==> src/rtl/osiris_lbuf_pkg.sv <==
// Shared types and defaults for the ping-pong linebuffer controller.
package osiris_lbuf_pkg;

    typedef enum logic {
        FREE = 1'b0,
        FULL = 1'b1
    } bank_state_t;

    localparam int DEF_LINES_PER_FRAME = 480;
    localparam int DEF_LCNT_W          = 10;

endpackage

==> src/rtl/lbuf_bank_fsm.sv <==
// One linebuffer bank: FREE until a line lands in it, FULL until the DMA drains it.
module lbuf_bank_fsm
    import osiris_lbuf_pkg::*;
(
    input  logic pclk,
    input  logic rst,
    input  logic set,
    input  logic clr,
    output logic full
);

    bank_state_t state, state_nx;

    // State register; reset abandons whatever the bank held.
    always_ff @(posedge pclk) begin
        if (rst) begin
            state <= FREE;
        end else begin
            state <= state_nx;
        end
    end

    // Next state: a clear is applied before a same-cycle set.
    always_comb begin
        state_nx = state;
        case (state)
            FREE: if (set)         state_nx = FULL;
            FULL: if (clr && !set) state_nx = FREE;
            default:               state_nx = FREE;
        endcase
    end

    assign full = (state == FULL);

endmodule

==> src/rtl/lbuf_pingpong_ctrl.sv <==
// Ping-pong linebuffer controller: steers the writer between two banks,
// raises line/frame interrupts toward the processing system and counts lines.
module lbuf_pingpong_ctrl
    import osiris_lbuf_pkg::*;
#(
    parameter int LINES_PER_FRAME = DEF_LINES_PER_FRAME,
    parameter int LCNT_W          = DEF_LCNT_W
) (
    input  logic              pclk,
    input  logic              rst,
    input  logic              line_done,
    input  logic              frame_start,
    input  logic              dma_ack,
    input  logic              frame_ack,
    input  logic              ovf_clr,
    output logic              wr_bank,
    output logic              wr_en,
    output logic              irq_line,
    output logic              irq_bank,
    output logic              irq_frame,
    output logic              overflow,
    output logic [LCNT_W-1:0] line_count
);

    localparam logic [LCNT_W-1:0] LCNT_ONE = LCNT_W'(1);
    localparam logic [LCNT_W-1:0] LCNT_MAX = '1;
    localparam logic [LCNT_W-1:0] LPF      = LCNT_W'(LINES_PER_FRAME);

    logic [1:0]        full;
    logic [1:0]        full_ack;
    logic [1:0]        full_nx;
    logic [1:0]        set_bank;
    logic [1:0]        clr_bank;
    logic              head;
    logic              head_nx;
    logic              wr_bank_nx;
    logic              wr_en_nx;
    logic              ack_ok;
    logic              ld_drop;
    logic [LCNT_W-1:0] lcnt_nx;
    logic              frame_cond_now;
    logic              frame_cond_nx;
    logic              irq_frame_nx;
    logic              overflow_nx;

    lbuf_bank_fsm u_bank0 (
        .pclk (pclk),
        .rst  (rst),
        .set  (set_bank[0]),
        .clr  (clr_bank[0]),
        .full (full[0])
    );

    lbuf_bank_fsm u_bank1 (
        .pclk (pclk),
        .rst  (rst),
        .set  (set_bank[1]),
        .clr  (clr_bank[1]),
        .full (full[1])
    );

    // Bank steering: the DMA ack is applied first, then the line end is judged.
    // A line ending while both banks are held is rescued, not dropped, when an
    // ack frees a bank in the same cycle.
    always_comb begin
        ack_ok     = dma_ack && (full != 2'b00);
        clr_bank   = 2'b00;
        set_bank   = 2'b00;
        head_nx    = head;
        wr_bank_nx = wr_bank;
        wr_en_nx   = wr_en;
        ld_drop    = 1'b0;
        if (ack_ok) begin
            clr_bank[head] = 1'b1;
            head_nx        = ~head;
            if (!wr_en) begin
                wr_bank_nx = head;
                wr_en_nx   = 1'b1;
            end
        end
        full_ack = full & ~clr_bank;
        if (line_done) begin
            if (wr_en) begin
                set_bank[wr_bank] = 1'b1;
                if (!full_ack[~wr_bank]) begin
                    wr_bank_nx = ~wr_bank;
                end else begin
                    wr_en_nx = 1'b0;
                end
            end else if (!ack_ok) begin
                ld_drop = 1'b1;
            end
        end
        full_nx = full_ack | set_bank;
    end

    // Line counter and sticky flags; irq_frame fires on entering the
    // "frame counted and drained" condition so frame_ack can clear it.
    always_comb begin
        lcnt_nx = line_count;
        if (frame_start) begin
            lcnt_nx = '0;
        end else if (line_done && (line_count != LCNT_MAX)) begin
            lcnt_nx = line_count + LCNT_ONE;
        end
        frame_cond_now = (line_count == LPF) && (full == 2'b00);
        frame_cond_nx  = (lcnt_nx == LPF) && (full_nx == 2'b00);
        irq_frame_nx   = (frame_cond_nx && !frame_cond_now) || (irq_frame && !frame_ack);
        overflow_nx    = ld_drop || (overflow && !ovf_clr);
    end

    // Output and control registers.
    always_ff @(posedge pclk) begin
        if (rst) begin
            head       <= 1'b0;
            wr_bank    <= 1'b0;
            wr_en      <= 1'b1;
            irq_line   <= 1'b0;
            irq_bank   <= 1'b0;
            irq_frame  <= 1'b0;
            overflow   <= 1'b0;
            line_count <= '0;
        end else begin
            head       <= head_nx;
            wr_bank    <= wr_bank_nx;
            wr_en      <= wr_en_nx;
            irq_line   <= |full_nx;
            irq_bank   <= head_nx;
            irq_frame  <= irq_frame_nx;
            overflow   <= overflow_nx;
            line_count <= lcnt_nx;
        end
    end

endmodule

==> config.mk <==
export PLATFORM = asap7
export DESIGN_NAME = lbuf_pingpong_ctrl
export DESIGN_NICKNAME = d
export VERILOG_FILES = /design/src/rtl/osiris_lbuf_pkg.sv /design/src/rtl/lbuf_bank_fsm.sv /design/src/rtl/lbuf_pingpong_ctrl.sv
export SDC_FILE = /design/constraint.sdc
export NUM_CORES = 1
export LEC_CHECK = 0
export BUFFER_PORTS_ARGS = -buffer_cell BUFx2_ASAP7_75t_R
export CORE_ASPECT_RATIO = 1.2
export CORE_UTILIZATION = 58
export CORNER = WC
export CTS_CLUSTER_DIAMETER = 20
export CTS_CLUSTER_SIZE = 40
export DETAILED_ROUTE_END_ITERATION = 10
export PLACE_DENSITY = 0.95
export SLEW_MARGIN = 40
export SYNTH_ARGS = -nofsm -noshare
export SYNTH_HDL_FRONTEND = slang
export SYNTH_SLANG_ARGS = --single-unit
==> constraint.sdc <==
# times in ps, capacitances in fF
create_clock -name pclk -period 1060 [get_ports pclk]
set_input_delay 106 -clock pclk [delete_from_list [all_inputs] [get_ports pclk]]
set_output_delay 106 -clock pclk [all_outputs]
set_load 3 [all_outputs]
Yosys cells after proc, flatten, opt, wreduce, memory -nomap -nowiden
Cells that the tools add are included.
{ "totals": {"ff_bits": 18, "latchBits": 0, "ramBits": 0, "romBits": 0, "word_cells": 76, "mem_count": 0} }
{ "classes": {"n_addsub": 1, "mul": 0, "n_div": 0, "magnitude_cmp": 5, "n_eq_ne": 3, "shifts": 0, "muxes": 29, "bitwise_logic": 7, "n_reduce_logical": 22} }
{ "ops": {"columns": ["operator", "count"], "rows": [
  ["== test 10 x 9 -> 1 bit, second input constant", 2],
  ["2-to-1 mux 1 bit", 20],
  ["2-to-1 mux 10 bit", 2],
  ["logical AND 1 bit", 11],
  ["adder 10 x 1 -> 10 bit, second input constant", 1],
  ["!= test 10 bit, second input constant", 1],
  ["less-than comparator 1 x 2 -> 1 bit, second input constant", 3],
  ["2-to-1 mux 2 bit", 3],
  ["zero test 1 bit", 5],
  ["zero test 2 bit", 2],
  ["NOT 1 bit", 4],
  ["one-hot mux 1 bit (2 select lines)", 2],
  ["bitwise AND 2 bit", 1],
  ["demux 1 bit (select 1 bit)", 2],
  ["greater-or-equal comparator 1 bit, second input constant", 2],
  ["logical OR 1 bit", 2],
  ["NOT 2 bit", 1],
  ["OR 2 bit", 1],
  ["nonzero test 2 bit", 1],
  ["OR reduction 2 bit", 1]
]} }

Logic depth before layout (Yosys ltp)
{ "logic_depth": {"word_depth": 12, "mapped_depth": 6, "depth_no_buf": 5} }

Cells and area by module
A second synthesis with hierarchy kept.
{ "hier_totals": {"hier_cells": 141, "area_unflattened_um2": 16.607} }
{ "modules_own_cells": {"columns": ["mod", "n_inst", "cells_each", "area_per_inst_um2"], "rows": [
  ["lbuf_pingpong_ctrl", 1, 131, 15.469],
  ["lbuf_bank_fsm", 2, 5, 0.569]
]} }

Worst setup path after synthesis
Ideal clock, no wire load.
{ "synth_path": {"kind": "register -> register", "start": "register line_count[3]", "end": "register line_count[7]", "t_arrival_ps": 411.9, "path_slack_ps": 640.2, "path_stages_with_launch": 6, "path_buffers": 1, "cell_sequence": "DFFHQNx1 -> OR4x2 -> OR2x2 -> OR5x1 -> OA211x2 -> BUFx6f"} }
{ "synth_via": {"elab_chain_cells": 4, "word_cells_on_any_way": 5, "classes_between": "1 x add/sub; 1 x eq/ne; 2 x mux; 1 x reduce/logical"} }
{ "synth_rtl": {"columns": ["item", "line_no", "source"], "rows": [
  ["start: declaration", "lbuf_pingpong_ctrl.sv:22", "output logic [LCNT_W-1:0] line_count"],
  ["start signal: assignment", "lbuf_pingpong_ctrl.sv:131", "line_count <= lcnt_nx;"],
  ["parallel branches: the longest is 2 deep, another holds adder 10 x 1 -> 10 bit", null, null],
  ["2-to-1 mux 10 bit (*)", "lbuf_pingpong_ctrl.sv:103", "end else if (line_done && (line_count != LCNT_MAX)) begin"],
  ["2-to-1 mux 10 bit (*)", "lbuf_pingpong_ctrl.sv:101", "if (frame_start) begin"]
]} }
Mark *: on every way between the ends.
A chain may end at the register's enable or synchronous reset.

Worst setup path in the final report
{ "layout_path": {"start": "register line_count[3]", "end": "register irq_frame"} }
{ "layout_via": {"elab_chain_cells": 8, "word_cells_on_any_way": 12, "classes_between": "1 x add/sub; 3 x eq/ne; 2 x mux; 6 x reduce/logical"} }
{ "layout_rtl": {"columns": ["item", "line_no", "source"], "rows": [
  ["parallel branches: the longest is 6 deep, another holds adder 10 x 1 -> 10 bit", null, null],
  ["logical AND 1 bit (*)", "lbuf_pingpong_ctrl.sv:108", "irq_frame_nx = (frame_cond_nx && !frame_cond_now) || (irq_frame && !frame_ack);"],
  ["logical OR 1 bit (*)", "lbuf_pingpong_ctrl.sv:108", null],
  ["end signal: assignment", "lbuf_pingpong_ctrl.sv:129", "irq_frame <= irq_frame_nx;"],
  ["end: declaration", "lbuf_pingpong_ctrl.sv:20", "output logic irq_frame,"]
]} }
Marks and branches as above.

==> metrics.md <==
| Metric | Value |
|---|---|
| Worst reg2reg path startpoint | `line_count[3]$_SDFF_PP0_` |
| Hold path depth | `3` |
| CP startpoint kind | `flop` |
| Worst Path Buf+Inv | `0` |
| Mapped Nets | `126` |
| Largest area contributor in the netlist | `DFFHQNx1` |
| DRC viols | `0` |
| Unique masters post-synth | `27` |
| CTS tree | `built` |
| Gate Count Post-Synth | `~120` |
| CP max stage delay | `107 ps` |
| Routed Wire Length | `249 um` |
| Setup Viol. Count Final | `0` |
| WS Path Type | `flop to flop` |
| Skew final | `~5.3 ps` |
| Worst-Skew Late Latency | `roughly 67 ps` |
| I/O pins | `23` |
| Hold_buf cts | `0` |
| Sequential share of the synthesized area | `36.6%` |
| P&R area growth vs syn | `16.7%` |
| M4 WL | `26 um` |
| Nets | `145` |
| Non-filler cells, final | `175` |
| Placement Cell Area | `16.4 um2` |
| Critical path depth in cells | `5` |
| Tot Pwr | `0.0316 mW` |
| Chip height | `between 7 and 8 um` |
| Setup Fix Bufs, Post-CTS | `0` |
| Crit path max-delay family | `simple AND/OR/NAND/NOR gates` |
| DP Cell Count | `171` |
| RSZ-0062 raised after global routing | `false` |
| Area contributors post-synth | `DFFHQNx1, INVx1, OA211x2, AO21x1, AND2x2` |
| Min-Delay Path Class | `primary input to flop` |
| LEAKAGE | `213 nW` |
| Top cell type's share of synthesized area | `a little over a third` |
| Routed length per instance | `1.42 um` |
| Starting DRC count in detailed routing | `13` |
| Fmax | `roughly 2300 MHz` |
| Final Hold Viols | `0` |
| Status | `finished, final reports clean` |
| Clock tree buffer depth | `2` |
| Starting density of the core | `between 60% and 70%` |
| Mean number of vias per cell | `about 6.1` |
| Share of cells above drive strength 1 | `38.7%` |
| CTS Buf Count | `3` |
| HP Start | `ovf_clr` |
| Die X | `6.54 um` |
| Max H-tree Level | `1` |
| Synth Warn # | `1` |
| Antenna Violating Nets Remaining | `0` |
| Core area | `~23 um2` |
| Crit-path max FO | `5` |
| TNS Setup | `0 ps` |
| Vias | `around 1100` |
| Die Area | `48.7 um2` |
| Relative slew slack | `63.4%` |
| WP data required | `1128 ps` |
| Root Buffer Master | `BUFx2` |
| Minimum clock period | `431 ps` |
| Clock sink count | `18` |
| Least-Margin Pin Slew | `117 ps` |
| Reg2Reg Setup Slack | `629 ps` |
| M2 WL | `89 um` |
| Final estimated routing congestion in global placement | `0.504` |
| Fin area | `16.7 um2` |
| CTS resizes | `0` |
| Vias in the first global route | `1043` |
| Antenna Diode Count | `0` |
| Final setup margin | `629 ps` |
| Pre-CTS setup slack | `around 640 ps` |
| Num rows | `19` |
| Main synth FF type | `DFFHQNx1` |
| Peak supply drop | `0.936 mV` |
| DP Wirelength | `between 150 and 200 um` |
| Yosys reg bits | `18` |
| Synth Cell Area | `14.3 um2` |
| Hold worst-path end | `overflow$_SDFF_PP0_` |
| Max-cap viol count | `0` |
| Worst path arrival time | `498 ps` |
| DR WL M3 | `121 um` |
| Crit end category | `flop` |
| Tot GR Track Use | `6.57%` |
| PortBufs | `22` |
| Most frequent cell after synthesis | `INVx1` |
| Fin. max-slew vios | `0` |
| FF-to-FF End | `irq_frame$_SDFF_PP0_` |
| Crit path cell chain | `OR4x2, OR2x2, OR5x1, AND5x1, AO21x2` |
| Largest net degree at the start of global routing | `11` |
| Ys async rst share | `0%` |
| Power Dens Cells | `1890 nW/um2` |
| Clk slew on worst S/H paths | `between 40 and 50 ps` |
| Total gr overflow | `0` |
| Period utilization | `approximately two fifths` |
| Synth Area per Inst | `roughly 0.12 um2` |
| Critical-path top delay cell | `DFFHQNx1` |
| Commonest cells post-synth | `INVx1, DFFHQNx1, AO21x1` |
| DRT Pass-1 Iters | `4` |
| Worst r2r path cells | `5` |
| Global-route wire length before repair | `417 um` |
where the power goes:
group	switching (mW)	internal (mW)	total [mW]	leakage (nW)
clock	0.00486	0.00361	0.00848	4.71
combinational	0.00290	0.00275	0.00581	160
sequential	0.000598	0.0166	0.0173	47.5
cell families after synthesis:
logic type	Yosys count	synth area share [%]
flops	18	36.6
buf+inv	29	11.1
simple gates	40	26.7
xor+xnor	3	3.46
compound gates	29	22.2
registers in the layout, summed over array words and instances, names as in the netlist:
signal	cells
wr_bank	1
wr_en	1
overflow	1
u_bank0.full	1
irq_frame	1
head	1
irq_line	1
u_bank1.full	1
line_count	10
per-stage QoR:
step / hold WS [ps] / utilization (%)
CTS: 67.3 / 72.7
finish: 67.8 / 72.7
floorplan: 99.5 / -
global placement: 102 / 71.3
detailed placement: 103 / 71.3
global route: 63.6 / 72.7
per-layer routing:
layer	part of all wire, %	track usage [%]	vias to the layer above
M1	-	-	432
M2	36	13.4	558
M3	49	12.8	62
M4	10	2.70	13
M5	4.4	3.24	0
M6	0	0	0
M7	0	0	-
worst register-to-register path, stage by stage (launching register included):
cell	delay (ps)
DFFHQNx1	107
OR4x2	93
OR2x2	48
OR5x1	96
AND5x1	52
AO21x2	35
cell type report:
class | instances | area, um2
clock buffers | 4 | 0.335
fillers | 126 | 6.27
inverters | 21 | 0.933
multi-input cells | 72 | 7.49
flip-flops and latches | 18 | 5.25
well taps | 38 | 1.11
repair buffers | 22 | 1.60
cell usage in the layout, fill, tap and decap left out, types with 2 or more instances in the layout:
cell and n:
OR2x2 3, AND2x2 7, AO21x1 9, AO221x1 2
NOR2x1 7, XNOR2x2 2, OA211x2 7, DFFHQNx1 18
BUFx2 25, AOI21x1 2, INVx1 20, AND3x1 6
OR4x1 2, OR5x1 2, NAND2x1 6, OR3x1 2
AND5x1 2, OA21x2 5, NOR3x1 2
how the worst max path moves through the flow:
stage / startpoint / to / slack (ps)
4_1_cts: line_count[3]$_SDFF_PP0_ / irq_frame$_SDFF_PP0_ / 630
2_1_floorplan: line_count[3]$_SDFF_PP0_ / line_count[7]$_SDFF_PP0_ / 640
5_1_grt: line_count[3]$_SDFF_PP0_ / irq_frame$_SDFF_PP0_ / 622
3_5_place_dp: line_count[3]$_SDFF_PP0_ / irq_frame$_SDFF_PP0_ / 637
3_3_place_gp: line_count[3]$_SDFF_PP0_ / irq_frame$_SDFF_PP0_ / 643
6_report: line_count[3]$_SDFF_PP0_ / irq_frame$_SDFF_PP0_ / 629
Note: power is estimated with default switching activity, not from simulation.
